--- config.mk ---
export PLATFORM = asap7
export DESIGN_NAME = keypad_scan_ctrl
export DESIGN_NICKNAME = d
export VERILOG_FILES = /design/src/rtl/keypad_pkg.sv /design/src/rtl/scan_tick_gen.sv /design/src/rtl/keypad_scan_ctrl.sv
export SDC_FILE = /design/constraint.sdc
export NUM_CORES = 1
export LEC_CHECK = 0
export BUFFER_PORTS_ARGS = -buffer_cell BUFx2_ASAP7_75t_R
export CAP_MARGIN = 20
export CORE_AREA = 2.5 2.5 10.4 10.6
export CORNER = BC
export CTS_CLUSTER_DIAMETER = 15
export DETAILED_ROUTE_END_ITERATION = 7
export DIE_AREA = 0 0 12.9 13.1
export PLACE_DENSITY = 0.79
export SYNTH_ARGS = -nofsm -noshare
export SYNTH_HDL_FRONTEND = slang
export SYNTH_SLANG_ARGS = --single-unit
--- constraint.sdc ---
# times in ps, capacitances in fF
create_clock -name clk -period 320 [get_ports clk]
set_clock_uncertainty 20 [all_clocks]
set_input_delay 64 -clock clk [delete_from_list [all_inputs] [get_ports clk]]
set_output_delay 64 -clock clk [all_outputs]
set_load 10 [all_outputs]
--- src/rtl/keypad_pkg.sv ---
// Shared types and default constants for the 4x4 keypad scanner.
package keypad_pkg;

    typedef enum logic [1:0] {
        SCAN,
        DEBOUNCE,
        PRESSED,
        RELEASE
    } state_t;

    typedef logic [3:0] key_code_t;

    localparam int SCAN_DIV_DEF     = 50000;
    localparam int DEBOUNCE_CNT_DEF = 4;
    localparam int REPEAT_CNT_DEF   = 250;

    // Index of the lowest set bit; used both for the one-hot column and for row priority.
    function automatic logic [1:0] low_idx(input logic [3:0] v);
        if (v[0])      return 2'd0;
        else if (v[1]) return 2'd1;
        else if (v[2]) return 2'd2;
        else           return 2'd3;
    endfunction

endpackage

--- src/rtl/scan_tick_gen.sv ---
// Free-running divider producing a one-cycle tick every SCAN_DIV clk cycles.
module scan_tick_gen
    import keypad_pkg::*;
#(
    parameter int SCAN_DIV = SCAN_DIV_DEF
) (
    input  logic clk,
    input  logic rst,
    output logic tick
);

    localparam int CW = $clog2(SCAN_DIV);
    localparam logic [CW-1:0] LAST = CW'(SCAN_DIV - 1);

    logic [CW-1:0] cnt;

    always_ff @(posedge clk or negedge rst) begin
        if (!rst) begin
            cnt <= '0;
        end else if (cnt == LAST) begin
            cnt <= '0;
        end else begin
            cnt <= cnt + 1'b1;
        end
    end

    assign tick = (cnt == LAST);

endmodule

--- src/rtl/keypad_scan_ctrl.sv ---
// 4x4 keypad column scanner with debounce and a held-until-ack event register.
// Optional auto-repeat while a key is held is enabled by defining KEYPAD_REPEAT_EN.
module keypad_scan_ctrl
    import keypad_pkg::*;
#(
    parameter int SCAN_DIV     = SCAN_DIV_DEF,
    parameter int DEBOUNCE_CNT = DEBOUNCE_CNT_DEF,
    parameter int REPEAT_CNT   = REPEAT_CNT_DEF
) (
    input  logic      clk,
    input  logic      rst,
    input  logic [3:0] row,
    output logic [3:0] col,
    output key_code_t key_code,
    output logic      key_valid,
    input  logic      key_ack,
    output logic      key_overrun
);

    if (SCAN_DIV < 2 || DEBOUNCE_CNT < 1 || DEBOUNCE_CNT > 15 || REPEAT_CNT < 1) begin : g_bad_param
        $error("keypad_scan_ctrl: parameter out of range");
    end

    localparam logic [3:0] DB_LAST = 4'(DEBOUNCE_CNT);

    logic       tick;
    logic [3:0] row_s1;
    logic [3:0] row_s2;
    logic [3:0] latched;
    logic [3:0] cnt;
    logic [3:0] cnt_nxt;
    state_t     state;
    logic       evt;
    key_code_t  hit_code;

`ifdef KEYPAD_REPEAT_EN
    localparam int RW = $clog2(REPEAT_CNT + 1);
    localparam logic [RW-1:0] REP_LAST = RW'(REPEAT_CNT - 1);
    logic [RW-1:0] rep_cnt;
`endif

    scan_tick_gen #(.SCAN_DIV(SCAN_DIV)) u_tick (
        .clk  (clk),
        .rst  (rst),
        .tick (tick)
    );

    assign cnt_nxt = cnt + 4'd1;

    always_ff @(posedge clk or negedge rst) begin
        if (!rst) begin
            row_s1      <= '0;
            row_s2      <= '0;
            state       <= SCAN;
            col         <= 4'b0001;
            latched     <= '0;
            cnt         <= '0;
            evt         <= 1'b0;
            hit_code    <= '0;
            key_code    <= '0;
            key_valid   <= 1'b0;
            key_overrun <= 1'b0;
`ifdef KEYPAD_REPEAT_EN
            rep_cnt     <= '0;
`endif
        end else begin
            row_s1 <= row;
            row_s2 <= row_s1;
            evt    <= 1'b0;

            if (tick) begin
                case (state)
                    SCAN: begin
                        if (row_s2 == 4'b0000) begin
                            col <= {col[2:0], col[3]};
                        end else begin
                            latched <= row_s2;
                            if (DB_LAST == 4'd1) begin
                                state    <= PRESSED;
                                evt      <= 1'b1;
                                hit_code <= {low_idx(col), low_idx(row_s2)};
                                cnt      <= '0;
`ifdef KEYPAD_REPEAT_EN
                                rep_cnt  <= '0;
`endif
                            end else begin
                                state <= DEBOUNCE;
                                cnt   <= 4'd1;
                            end
                        end
                    end
                    DEBOUNCE: begin
                        if (row_s2 == latched) begin
                            if (cnt_nxt == DB_LAST) begin
                                state    <= PRESSED;
                                evt      <= 1'b1;
                                hit_code <= {low_idx(col), low_idx(row_s2)};
                                cnt      <= '0;
`ifdef KEYPAD_REPEAT_EN
                                rep_cnt  <= '0;
`endif
                            end else begin
                                cnt <= cnt_nxt;
                            end
                        end else begin
                            state <= SCAN;
                            cnt   <= '0;
                        end
                    end
                    PRESSED: begin
                        if (row_s2 == 4'b0000) begin
                            // The first zero sample already counts toward the release debounce.
                            if (DB_LAST == 4'd1) begin
                                state <= SCAN;
                                col   <= {col[2:0], col[3]};
                                cnt   <= '0;
                            end else begin
                                state <= RELEASE;
                                cnt   <= 4'd1;
                            end
                        end else begin
`ifdef KEYPAD_REPEAT_EN
                            if (rep_cnt == REP_LAST) begin
                                rep_cnt <= '0;
                                evt     <= 1'b1;
                            end else begin
                                rep_cnt <= rep_cnt + 1'b1;
                            end
`endif
                        end
                    end
                    RELEASE: begin
                        if (row_s2 == 4'b0000) begin
                            if (cnt_nxt == DB_LAST) begin
                                state <= SCAN;
                                col   <= {col[2:0], col[3]};
                                cnt   <= '0;
                            end else begin
                                cnt <= cnt_nxt;
                            end
                        end else begin
                            state <= PRESSED;
                            cnt   <= '0;
`ifdef KEYPAD_REPEAT_EN
                            rep_cnt <= '0;
`endif
                        end
                    end
                    default: state <= SCAN;
                endcase
            end

            // An ack in the same cycle as a new event frees the slot for that event.
            if (evt && (!key_valid || key_ack)) begin
                key_code  <= hit_code;
                key_valid <= 1'b1;
            end else if (key_valid && key_ack) begin
                key_valid <= 1'b0;
            end

            if (key_valid && key_ack) begin
                key_overrun <= 1'b0;
            end else if (evt && key_valid) begin
                key_overrun <= 1'b1;
            end
        end
    end

endmodule

# Word level (Yosys, flattened, before mapping)

Cells that the tools add are included.

Add/subtract/negate cells: 2
Eq/ne operators: 13
Multiplexer cells: 32
Bitwise operators: 1
Reduce and logical (&&, ||, !) cells: 15

Operators with widths:

| cell                    | number |
|---|---|
| $mux W4                 | 8 |
| $mux W2                 | 10 |
| $add A16 B1 Y16 const B | 1 |
| $eq A16 B16 Y1 const B  | 1 |
| $mux W16                | 1 |
| $pmux W4 S4             | 1 |
| $mux W1                 | 10 |
| $ne A2 B2 Y1 const B    | 5 |
| $reduce_and A5 Y1       | 2 |
| $pmux W2 S4             | 1 |
| $pmux W4 S2             | 1 |
| $ne A3 B3 Y1 const B    | 2 |
| $reduce_and A3 Y1       | 2 |
| $reduce_bool A2 Y1      | 3 |
| $add A4 B1 Y4 const B   | 1 |
| $eq A2 B2 Y1 const B    | 2 |
| $eq A4 B3 Y1 const B    | 1 |
| $eq A4 B4 Y1            | 1 |
| $logic_not A4 Y1        | 1 |
| $reduce_and A4 Y1       | 1 |
| $logic_and A1 B1 Y1     | 3 |
| $eq A2 B1 Y1 const B    | 1 |
| $logic_not A2 Y1        | 1 |
| $logic_not A1 Y1        | 1 |
| other kinds (2)         | 2 |

Register bits after elaboration: 49
Bits of input ports: 7
Word-level logic and storage cells: 75

# Logic depth before layout (Yosys ltp)

Gate-level depths: netlist of the first run.

Word-level depth: 6
Depth in mapped cells: 7
Mapped depth without buffers: 6

# Hierarchy

Synthesis of the first run repeated with hierarchy kept, for this count alone.

Cell total of the unflattened synthesis: 212
Area, all modules: 33.709 µm²

By module, submodules not included:

| module           | instances | cells an instance | area an instance (µm²) | seq. area each (µm²) |
|---|---|---|---|---|
| keypad_scan_ctrl | 1         | 146               | 22.614                 | 12.510 |
| scan_tick_gen    | 1         | 66                | 11.095                 | 6.065 |

# Worst setup path before layout of the first run

No wires, ideal clock.

Kind: reg-to-reg
Start point: reg u_tick.cnt[0]
End point: reg col[1]
Setup time: 14.8 ps
Arrival: 209.5 ps
Slack: 75.7 ps
Stages on the path, launching flop included: 7
Path buffers: 1
Period minus slack after synthesis: 244.3 ps
Path through: DFFASRHQNx1 OR4x2 OR5x1 OR4x1 BUFx3 NAND2x1 OA21x2

Longest elaborated chain between the ends: 2

RTL lines:

| element                     | line                    | text |
|---|---|---|
| start: declaration          | scan_tick_gen.sv:15     | `logic [CW-1:0] cnt;` |
| start signal: assignment    | scan_tick_gen.sv:23     | `cnt <= cnt + 1'b1;` |
| $eq A16 B16 Y1              | scan_tick_gen.sv:27     | `assign tick = (cnt == LAST);` |
| $reduce_and A5 Y1 (no line) | --                      |  |
| end signal: assignment      | keypad_scan_ctrl.sv:75  | `col <= {col[2:0], col[3]};` |
| end signal: assignment      | keypad_scan_ctrl.sv:115 | `col <= {col[2:0], col[3]};` |
| end signal: assignment      | keypad_scan_ctrl.sv:136 | `col <= {col[2:0], col[3]};` |
| end: declaration            | keypad_scan_ctrl.sv:13  | `output logic [3:0] col,` |

Every way passes these cells.
A chain may end at the register's enable or synchronous reset.

# Worst setup path after layout of the first run

Start point: reg u_tick.cnt[0]
End point: reg col[3]

The elaborated chain is that of the path after synthesis.

==> insert_results.sql, run 1 <==
INSERT INTO impl_metrics (metric_group, metric, value, unit) VALUES
('layout', 'num-fill-cells', '317', ''),
('status', 'run_status', 'finished, final reports clean', ''),
('setup_path', 'data_required_time_at_the_worst_endpoint', '328', 'ps'),
('floorplanning', 'die_area', '169', 'um2'),
('sta', 'unrepaired_setup_endpoints_after_global_routing', 'false', ''),
('layout', 'drive_gt1_frac', '0.267', ''),
('job', 'cap_viol_max_count', '0', ''),
('power_and_ir_drop', 'cell_internal_pwr', '0.184', 'mW'),
('setup_path', 'startpoint', 'u_tick.cnt[0]$_DFF_PN0_', ''),
('logic_synthesis', 'synth_flop_cell', 'DFFASRHQNx1_ASAP7_75t_R', ''),
('setup_path', 'reg2reg_capture_point', 'col[3]$_DFFE_PN0P_', ''),
('sta', 'holdWs', '8.08', 'ps'),
('clocking', 'clock_latency', '41', 'ps'),
('logic_synthesis', 'synth_cell_type_count', '36', ''),
('clocking', 'post-cts-setup-buffers', '0', ''),
('clocking', 'cts_hold_repair.buffers', '4', ''),
('clocking', 'cts-root-buf', 'BUFx2_ASAP7_75t_R', ''),
('power_and_ir_drop', 'net-switching-power', '0.0865', 'mW'),
('min_path', 'hold_path.class', 'in -> reg', ''),
('floorplanning', 'row_count', '29', ''),
('layout', 'mostFrequentLayoutCells', 'DFFASRHQNx1_ASAP7_75t_R (49), TIEHIx1_ASAP7_75t_R (49), INVx1_ASAP7_75t_R (32)', ''),
('logic_synthesis', 'yosysWarningCount', '1', ''),
('drt', 'routed_wirelength', '513', 'um'),
('floorplanning', 'fp.dieH', '13.1', 'um'),
('floorplanning', 'initial_cell_density_of_the_core', '0.583', ''),
('global_route', 'largest_net_degree_at_the_start_of_global_routing', '38', ''),
('logic_synthesis', 'post_synth_inst_count', '225', ''),
('sta', 'slew_headroom', '0.607', ''),
('clocking', 'cts_buffer_depth', '2', ''),
('sta', 'max_freq', '3780', 'MHz'),
('drt', 'post_drt_wl_per_cell', '1.47', 'um'),
('setup_path', 'reg2reg_slack', '55', 'ps'),
('layout', 'diodes', '0', ''),
('drt', 'vias_per_cell', '5.95', ''),
('logic_synthesis', 'ys_ff_latch', '49', ''),
('clocking', 'numCtsBuffers', '5', ''),
('layout', 'area.sequential', '18.6', 'um2'),
('setup_path', 'critPathCaptureType', 'flip-flop', ''),
('logic_synthesis', 'post_synth_instance_area', '35.7', 'um2'),
('placement', 'placed_cells', '339', ''),
('setup_path', 'criticalPathCategory', 'reg -> reg', ''),
('logic_synthesis', 'synth.avg_cell_area', '0.159', 'um2'),
('power_and_ir_drop', 'irDropWorstVdd', '0.00206', 'V'),
('setup_path', 'arrival', '273', 'ps'),
('clocking', 'cts_htree_levels', '2', ''),
('sta', 'setup_viol', '0', ''),
('min_path', 'worst_hold_startpoint', 'key_ack', ''),
('global_route', 'grt.overflow.total', '0', ''),
('sta', 'post-route-min-period', '265', 'ps'),
('global_route', 'overall_global_routing_usage', '0.0398', ''),
('power_and_ir_drop', 'swShare', '0.320', ''),
('global_route', 'first_global_vias', '1982', ''),
('clocking', 'tritoncts_num_sinks', '49', ''),
('clocking', 'clk_pin_slew_worst_paths', '31', 'ps'),
('sta', 'slew_viol_final', '0', ''),
('power_and_ir_drop', 'pwr_density_cell', '6590', 'mW/mm2'),
('floorplanning', 'top_level_ports', '17', ''),
('floorplanning', 'die_w', '12.9', 'um'),
('sta', 'worst_slew_pin_slew', '126', 'ps'),
('power_and_ir_drop', 'power_frac_comb', '0.073', ''),
('power_and_ir_drop', 'design_power_total', '0.270', 'mW'),
('setup_path', 'worstSetupEndpoint', 'col[3]$_DFFE_PN0P_', ''),
('power_and_ir_drop', 'clockPowerShare', '0.399', ''),
('drt', 'dr.pass1.iters', '4', ''),
('setup_path', 'worst-r2r-cell-count', '5', ''),
('sta', 'timing.final.hold_violations', '0', ''),
('sta', 'post-route-period-util', '0.828', ''),
('placement', 'numPortBuffers', '16', ''),
('placement', 'post-dp-hpwl', '408', 'um'),
('drt', 'ant_nets_after_route', '0', ''),
('setup_path', 'r2r-start', 'u_tick.cnt[0]$_DFF_PN0_', '');
-- registers in the layout (all words and copies together), names as in the netlist --
signal	cells
latched	4
u_tick.cnt	16
key_overrun	1
row_s1	4
cnt	4
state	2
evt	1
col	4
key_valid	1
key_code	4
hit_code	4
row_s2	4
-- Yosys cell counts (2+ instances only) --
cell                     instances  area share
AO21x1_ASAP7_75t_R               3      0.0073
OR4x1_ASAP7_75t_R                5       0.014
AO22x1_ASAP7_75t_R               2      0.0073
AOI211x1_ASAP7_75t_R             2      0.0098
INVx1_ASAP7_75t_R               32       0.039
AOI21x1_ASAP7_75t_R              8       0.026
OA31x2_ASAP7_75t_R               2       0.012
NAND2x1_ASAP7_75t_R             17       0.042
BUFx3_ASAP7_75t_R                3      0.0073
OR4x2_ASAP7_75t_R                2      0.0065
XNOR2x2_ASAP7_75t_R              8       0.036
OR3x4_ASAP7_75t_R                2      0.0073
NOR2x1_ASAP7_75t_R               9       0.022
AND3x1_ASAP7_75t_R               7       0.017
OR2x2_ASAP7_75t_R                6       0.015
OR5x1_ASAP7_75t_R                5       0.016
OR3x1_ASAP7_75t_R                4      0.0098
BUFx2_ASAP7_75t_R                6       0.012
OA211x2_ASAP7_75t_R              2      0.0065
XOR2x2_ASAP7_75t_R               3       0.013
OAI21x1_ASAP7_75t_R              7       0.023
XNOR2x1_ASAP7_75t_R              2      0.0098
DFFASRHQNx1_ASAP7_75t_R         49        0.52
AND2x2_ASAP7_75t_R               7       0.017
AND4x1_ASAP7_75t_R               9       0.026
OA21x2_ASAP7_75t_R              13       0.037
-- how the worst min path moves through the flow --
stage / to / slack, ps / cells past startpoint
final: key_valid$_DFFE_PN0P_ / 8 / 2
after global routing: key_valid$_DFFE_PN0P_ / 5 / 2
after CTS: key_valid$_DFFE_PN0P_ / 7 / 2
after detailed placement: row_s2[2]$_DFF_PN0_ / 11 / 1
after global placement: row_s2[0]$_DFF_PN0_ / 11 / 1
after floorplan: row_s2[0]$_DFF_PN0_ / 11 / 1
-- power by group through the flow --
stage          sequential (mW)  combinational [mW]  clock, mW
2_1_floorplan            0.147              0.0119          0
5_1_grt                  0.143              0.0214      0.118
4_1_cts                  0.143              0.0197      0.110
6_report                 0.143              0.0198      0.108
3_5_place_dp             0.147              0.0186          0
3_3_place_gp             0.147              0.0185          0
-- area by class of cell --
cell class | instances | area share
multi-input combinational | 133 | 0.365
clock inverter | 1 | 0.00213
tap | 58 | 0.0413
inverter | 33 | 0.0359
sequential | 49 | 0.453
tie | 49 | 0.0523
timing repair buffer | 21 | 0.0377
clock buffer | 6 | 0.0132
-- layer usage --
layer | GRT usage | routed length (um)
M7 | 0 | 0
M6 | 0 | 0
M5 | 0.00806 | 7
M4 | 0.0156 | 51
M3 | 0.0823 | 255
M2 | 0.0873 | 199
-- kinds of logic (layout without fill, tap and decap cells) --
kind of cell	count (synthesis)	after routing	share of synthesized area
AOI/OAI and AO/OA	42	42	0.146
xor gates and xnor gates	14	14	0.0641
DFF	49	49	0.520
buffers and inverters	42	61	0.0608
other	1	49	0.00122
and+or+nand+nor	77	77	0.208
-- worst max-delay path: stages, from the launching register on --
cell	delay, ps
DFFASRHQNx1_ASAP7_75t_R	61
OR4x2_ASAP7_75t_R	41
OR5x1_ASAP7_75t_R	47
OR4x1_ASAP7_75t_R	49
NAND2x1_ASAP7_75t_R	14
OA21x2_ASAP7_75t_R	17
-- through the flow --
step / instance area, um2 / setup slack, ps
floorplan: 37.8 / 75.7
global placement: 40.1 / 64.8
detailed placement: 40.1 / 62.0
CTS: 41.0 / 57.3
global route: 41.0 / 48.5
finish: 41.0 / 55.2
No activity file was read; power rests on OpenSTA's default activity.
==> inputs of run 2 (changes only) <==
- clock period: 320 -> 255 ps (I/O delays scaled with it)
==> run 2 against run 1 <==
The run now ends with hold timing unresolved; die area stayed put; first-iteration DRC count decreased by 52%; global-route usage increased by 0.18 points; non-clock buffer count increased by 16; sequential power increased by 25%; total power rose by 26%; final area is 3.4% higher; wire length grew 7.0%; core utilization rose by 2.3 points; via count increased by 5.1%; setup slack got worse by 47 ps; highest routed layer unchanged.
==> insert_results.sql, run 2 (synthesized netlist as in run 1, its figures left out) <==
INSERT INTO impl_metrics (metric_group, metric, value, unit) VALUES
('power_and_ir_drop', 'pwr_density_cell', '8030', 'mW/mm2'),
('power_and_ir_drop', 'static-leakage-power', '20.4', 'nW'),
('sta', 'slew_headroom', '0.670', ''),
('setup_path', 'crit_path_max_fanout', '6', ''),
('sta', 'slew_viol_final', '0', ''),
('setup_path', 'cp_cell_sequence', 'OR4x2, OR5x1, OR4x1, AND2x2, AOI21x1', ''),
('global_route', 'first_global_vias', '2101', ''),
('global_route', 'overall_global_routing_usage', '0.0417', ''),
('sta', 'max_freq', '4060', 'MHz'),
('placement', 'gp_congestion', '0.532', ''),
('floorplanning', 'row_count', '29', ''),
('sta', 'timing.final.hold_violations', '2', ''),
('global_route', 'grt_pass1_wl', '943', 'um'),
('layout', 'max_flop_register', 'u_tick.cnt', ''),
('status', 'violated_checks', 'hold timing', ''),
('setup_path', 'r2r-start', 'u_tick.cnt[2]$_DFF_PN0_', ''),
('sta', 'setup_viol', '0', ''),
('job', 'cap_viol_max_count', '0', ''),
('global_route', 'largest_net_degree_at_the_start_of_global_routing', '32', ''),
('clocking', 'cts_buffer_depth', '2', ''),
('sta', 'post-route-period-util', '0.967', ''),
('drt', 'dr.pass1.iters', '3', ''),
('drt', 'ant_nets_after_route', '0', ''),
('setup_path', 'criticalPathCategory', 'reg -> reg', ''),
('floorplanning', 'initial_cell_density_of_the_core', '0.583', ''),
('sta', 'holdWs', '-1.31', 'ps'),
('clocking', 'tritoncts_num_sinks', '49', ''),
('drt', 'wl_m2', '208', 'um'),
('floorplanning', 'top_level_ports', '17', ''),
('drt', 'm4_length', '45', 'um'),
('setup_path', 'worst-r2r-cell-count', '5', ''),
('layout', 'area_growth', '18.6', '%'),
('layout', 'mostFrequentLayoutCells', 'DFFASRHQNx1_ASAP7_75t_R (49), TIEHIx1_ASAP7_75t_R (49), INVx1_ASAP7_75t_R (32)', ''),
('clocking', 'tritoncts', 'built', ''),
('layout', 'diodes', '0', ''),
('drt', 'drt_iter0_markers', '24', ''),
('setup_path', 'standard_cell_with_the_maximum_stage_delay_on_the_critical_path', 'DFFASRHQNx1_ASAP7_75t_R', ''),
('setup_path', 'critPathCaptureType', 'flip-flop', ''),
('drt', 'num_vias', '2191', ''),
('global_route', 'grt.overflow.total', '0', ''),
('setup_path', 'worst_path_largest_cell_delay', '54', 'ps'),
('drt', 'routed_wirelength', '549', 'um'),
('min_path', 'hold_path.class', 'in -> async', ''),
('power_and_ir_drop', 'irDropWorstVdd', '0.00227', 'V'),
('drt', 'm3RoutedLength', '290', 'um'),
('setup_path', 'arrival', '255', 'ps'),
('floorplanning', 'die_w', '12.9', 'um'),
('drt', 'vias_per_cell', '5.97', ''),
('clocking', 'cts-root-buf', 'BUFx2_ASAP7_75t_R', ''),
('floorplanning', 'fp.dieH', '13.1', 'um'),
('layout', 'drive_gt1_frac', '0.311', ''),
('setup_path', 'setup.worst_path.start_class', 'flip-flop', ''),
('layout', 'num-fill-cells', '326', ''),
('sta', 'worst_slew_pin_slew', '106', 'ps'),
('clocking', 'numCtsBuffers', '5', ''),
('clocking', 'clk_pin_slew_worst_paths', '34', 'ps'),
('layout', 'num-nets-final', '315', ''),
('floorplanning', 'floorplan.core_area', '61.3', 'um2'),
('clocking', 'cts_htree_levels', '2', ''),
('sta', 'post-route-min-period', '246', 'ps'),
('placement', 'numPortBuffers', '16', ''),
('status', 'run_status', 'finished, violations left', ''),
('sta', 'unrepaired_setup_endpoints_after_global_routing', 'false', ''),
('sta', 'tns', '0', 'ps'),
('drt', 'drc_errors', '0', ''),
('setup_path', 'data_required_time_at_the_worst_endpoint', '263', 'ps'),
('setup_path', 'reg2reg_slack', '9', 'ps'),
('layout', 'largest_reg_flops', '16', ''),
('floorplanning', 'die_area', '169', 'um2'),
('drt', 'post_drt_wl_per_cell', '1.50', 'um'),
('placement', 'post-dp-hpwl', '434', 'um'),
('clocking', 'clock_latency', '42', 'ps'),
('setup_path', 'reg2reg_capture_point', 'latched[2]$_DFFE_PN0P_', '');
-- run 2: layout make-up --
cell class              count  area (um2)  share of cell area
multi-input cells         133        15.0               0.353
clock inverters             3       0.262             0.00619
inverters                  33        1.47              0.0347
repair buffers             37        2.93              0.0691
clock buffers               5       0.365             0.00860
well taps                  58        1.69              0.0399
flip-flops and latches     49        18.6               0.438
tie cells                  49        2.14              0.0506
-- run 2: power by group --
| part | internal (mW) | leakage [nW] | switching [mW] |
|---|---|---|---|
| Clock | 0.0358 | 0.413 | 0.0985 |
| Combinational | 0.00833 | 14.8 | 0.0186 |
| Sequential | 0.176 | 5.14 | 0.00269 |
-- run 2: how the worst max path moves through the flow --
| stage | startpoint | cells past startpoint | slack, ps | end |
|---|---|---|---|---|
| final | u_tick.cnt[2]$_DFF_PN0_ | 5 | 9 | latched[2]$_DFFE_PN0P_ |
| after global routing | u_tick.cnt[2]$_DFF_PN0_ | 5 | 3 | latched[2]$_DFFE_PN0P_ |
| after CTS | u_tick.cnt[2]$_DFF_PN0_ | 5 | 2 | col[3]$_DFFE_PN0P_ |
| after detailed placement | u_tick.cnt[2]$_DFF_PN0_ | 5 | 8 | col[3]$_DFFE_PN0P_ |
| after global placement | u_tick.cnt[2]$_DFF_PN0_ | 5 | 12 | col[0]$_DFFE_PN1P_ |
| after floorplan | u_tick.cnt[0]$_DFF_PN0_ | 6 | 11 | col[1]$_DFFE_PN0P_ |
-- run 2: through the flow --
step	cells	instance area [um2]	setup slack, ps	utilization	power [mW]
floorplan	273	37.8	10.7	-	0.199
detailed placement	348	40.9	7.75	0.668	0.209
global route	367	42.4	3.37	0.692	0.353
CTS	365	42.2	2.24	0.688	0.343
finish	367	42.4	8.52	0.692	0.340
global placement	348	40.9	12.1	0.668	0.208
-- run 2: what timing repair did --
item,4_1_cts,5_1_grt
setup endpoints to repair,0,5
endpoints found under the hold margin,6,0
hold buffers,9,0
gates resized for setup,0,1
setup buffers,0,2
-- run 2: worst max-delay path: cells and delay by family, from the launching register on --
family | cells | cell delay (ps)
and+or+nand+nor | 4 | 149
DFF | 1 | 54
AOI/OAI and AO/OA | 1 | 8
-- run 2: layer usage --
metal | global-route usage | part of all wire
M5 | 0.00586 | 0.0073
M2 | 0.0922 | 0.38
M7 | 0 | 0
M6 | 0 | 0
M4 | 0.0158 | 0.082
M3 | 0.0876 | 0.53
==> inputs of run 3 (changes only) <==
- CORE_AREA: 2.5 2.5 10.4 10.6 -> 1 1 8.9 9.1
- DIE_AREA: 0 0 12.9 13.1 -> 0 0 9.9 10.1
- MAX_ROUTING_LAYER: unset -> M5
==> run 3 against run 2 <==
The run now ends clean; register-to-register slack about the same; die area fell by 41%; maximum frequency is 0.53% higher; via count decreased by 0.73%; non-clock buffer count is 1 lower; core utilization is 0.071 points lower; wire length down 6.2%; final cell count decreased by 0.27%; highest routed layer unchanged.
==> insert_results.sql, run 3 (synthesized netlist as in run 1, its figures left out) <==
INSERT INTO impl_metrics (metric_group, metric, value, unit) VALUES
('global_route', 'overall_global_routing_usage', '0.0909', ''),
('drt', 'routed_wirelength', '515', 'um'),
('setup_path', 'arrival', '254', 'ps'),
('floorplanning', 'floorplan.core_area', '61.3', 'um2'),
('clocking', 'cts_buffer_depth', '2', ''),
('sta', 'max_freq', '4080', 'MHz'),
('sta', 'post-route-min-period', '245', 'ps'),
('sta', 'slew_viol_final', '0', ''),
('floorplanning', 'die_area', '100', 'um2'),
('sta', 'timing.final.hold_violations', '0', ''),
('placement', 'gp_congestion', '0.549', ''),
('clocking', 'tritoncts', 'built', ''),
('drt', 'vias_per_cell', '5.94', ''),
('clocking', 'cts_htree_levels', '2', ''),
('floorplanning', 'initial_cell_density_of_the_core', '0.583', ''),
('min_path', 'hold_path.class', 'in -> reg', ''),
('layout', 'diodes', '0', ''),
('clocking', 'clk_pin_slew_worst_paths', '33', 'ps'),
('job', 'cap_viol_max_count', '0', ''),
('global_route', 'grt_pass1_wl', '910', 'um'),
('floorplanning', 'die_w', '9.90', 'um'),
('floorplanning', 'row_count', '29', ''),
('floorplanning', 'top_level_ports', '17', ''),
('clocking', 'post_cts_resized', '0', ''),
('sta', 'worst_slew_pin_slew', '89.1', 'ps'),
('sta', 'setup_viol', '0', ''),
('layout', 'area_growth', '18.5', '%'),
('drt', 'dr.pass1.iters', '4', ''),
('sta', 'unrepaired_setup_endpoints_after_global_routing', 'false', ''),
('global_route', 'grt.overflow.total', '0', ''),
('power_and_ir_drop', 'static-leakage-power', '20.0', 'nW'),
('power_and_ir_drop', 'pwr_density_cell', '8260', 'mW/mm2'),
('setup_path', 'crit_path_max_fanout', '8', ''),
('sta', 'tns', '0', 'ps'),
('setup_path', 'criticalPathCategory', 'reg -> reg', ''),
('clocking', 'post-cts-setup-buffers', '0', ''),
('clocking', 'numCtsBuffers', '5', ''),
('drt', 'm4_length', '28', 'um'),
('drt', 'm3RoutedLength', '265', 'um'),
('global_route', 'first_global_vias', '2098', ''),
('min_path', 'whs_path_depth', '3', ''),
('layout', 'drive_gt1_frac', '0.305', ''),
('floorplanning', 'fp.dieH', '10.1', 'um'),
('sta', 'setup_slack', '9.81', 'ps'),
('sta', 'slew_headroom', '0.722', ''),
('setup_path', 'data_required_time_at_the_worst_endpoint', '264', 'ps'),
('layout', 'num-nets-final', '314', ''),
('drt', 'drc_errors', '0', ''),
('setup_path', 'worst-r2r-cell-count', '5', ''),
('placement', 'dpl_worst_slack', '16.6', 'ps'),
('layout', 'max_flop_register', 'u_tick.cnt', ''),
('placement', 'numPortBuffers', '16', ''),
('layout', 'largest_reg_flops', '16', ''),
('clocking', 'clock_latency', '42', 'ps'),
('setup_path', 'critPathCaptureType', 'flip-flop', ''),
('drt', 'drt_iter0_markers', '25', ''),
('clocking', 'tritoncts_num_sinks', '49', ''),
('clocking', 'cts-root-buf', 'BUFx2_ASAP7_75t_R', ''),
('setup_path', 'setup.worst_path.start_class', 'flip-flop', ''),
('status', 'run_status', 'finished, final reports clean', ''),
('drt', 'wl_m2', '206', 'um'),
('placement', 'post-dp-hpwl', '390', 'um'),
('sta', 'post-route-period-util', '0.962', ''),
('drt', 'post_drt_wl_per_cell', '1.41', 'um'),
('layout', 'mostFrequentLayoutCells', 'DFFASRHQNx1_ASAP7_75t_R (49), TIEHIx1_ASAP7_75t_R (49), INVx1_ASAP7_75t_R (32)', ''),
('power_and_ir_drop', 'irDropWorstVdd', '0.00289', 'V'),
('drt', 'num_vias', '2175', ''),
('global_route', 'largest_net_degree_at_the_start_of_global_routing', '29', ''),
('drt', 'ant_nets_after_route', '0', '');
## run 3: timing repair
action | 4_1_cts | 5_1_grt
hold buffers | 10 | 0
endpoints found under the setup margin | 0 | 0
endpoints found under the hold margin | 27 | 0
## run 3: final cells by class
class                      count  area, um2
multi-input combinational    133       14.9
fill                         309       19.0
clock buffer                   6      0.539
inverter                      33       1.47
timing repair buffer          36       2.83
tap                           58       1.69
clock inverter                 2      0.160
sequential                    49       18.6
tie                           49       2.14
## run 3: where the power goes
group	switching (mW)	internal, mW
sequential	0.00221	0.176
combinational	0.0191	0.00893
clock	0.0938	0.0496
## run 3: final timing paths
| path | slack (ps) | endpoint | from |
|---|---|---|---|
| min in group asynchronous | 8 | row_s1[0]$_DFF_PN0_ | rst |
| max in group asynchronous | 147 | cnt[3]$_DFFE_PN0P_ | rst |
| min reg2reg | 11 | row_s2[0]$_DFF_PN0_ | row_s1[0]$_DFF_PN0_ |
| max | 10 | col[2]$_DFFE_PN0P_ | u_tick.cnt[2]$_DFF_PN0_ |
| min | 5 | key_valid$_DFFE_PN0P_ | key_ack |
| max reg2reg | 10 | col[2]$_DFFE_PN0P_ | u_tick.cnt[2]$_DFF_PN0_ |
## run 3: metal layers
metal	vias to the layer above	GRT usage	share of wire
M5	0	0.0203	0.027
M4	15	0.0182	0.054
M6	0	-	0
M7	-	-	0
M3	80	0.140	0.51
M1	859	-	-
M2	1221	0.163	0.40
## run 3: stage by stage
stage               area [um2]  instances  power [mW]  hold WS [ps]  utilization
detailed placement        40.9        348       0.209          11.1        0.668
finish                    42.4        366       0.350          4.95        0.691
floorplan                 37.8        273       0.199          5.21            -
CTS                       42.4        366       0.352          3.77        0.691
global route              42.4        366       0.363          2.01        0.691
global placement          40.9        348       0.209          10.9        0.668
## run 3: worst max-delay path, cell delays in order, from the launching register on
cell	delay, ps
DFFASRHQNx1_ASAP7_75t_R	55
OR4x2_ASAP7_75t_R	40
OR5x1_ASAP7_75t_R	39
OR4x1_ASAP7_75t_R	46
NAND2x1_ASAP7_75t_R	14
OA21x2_ASAP7_75t_R	17
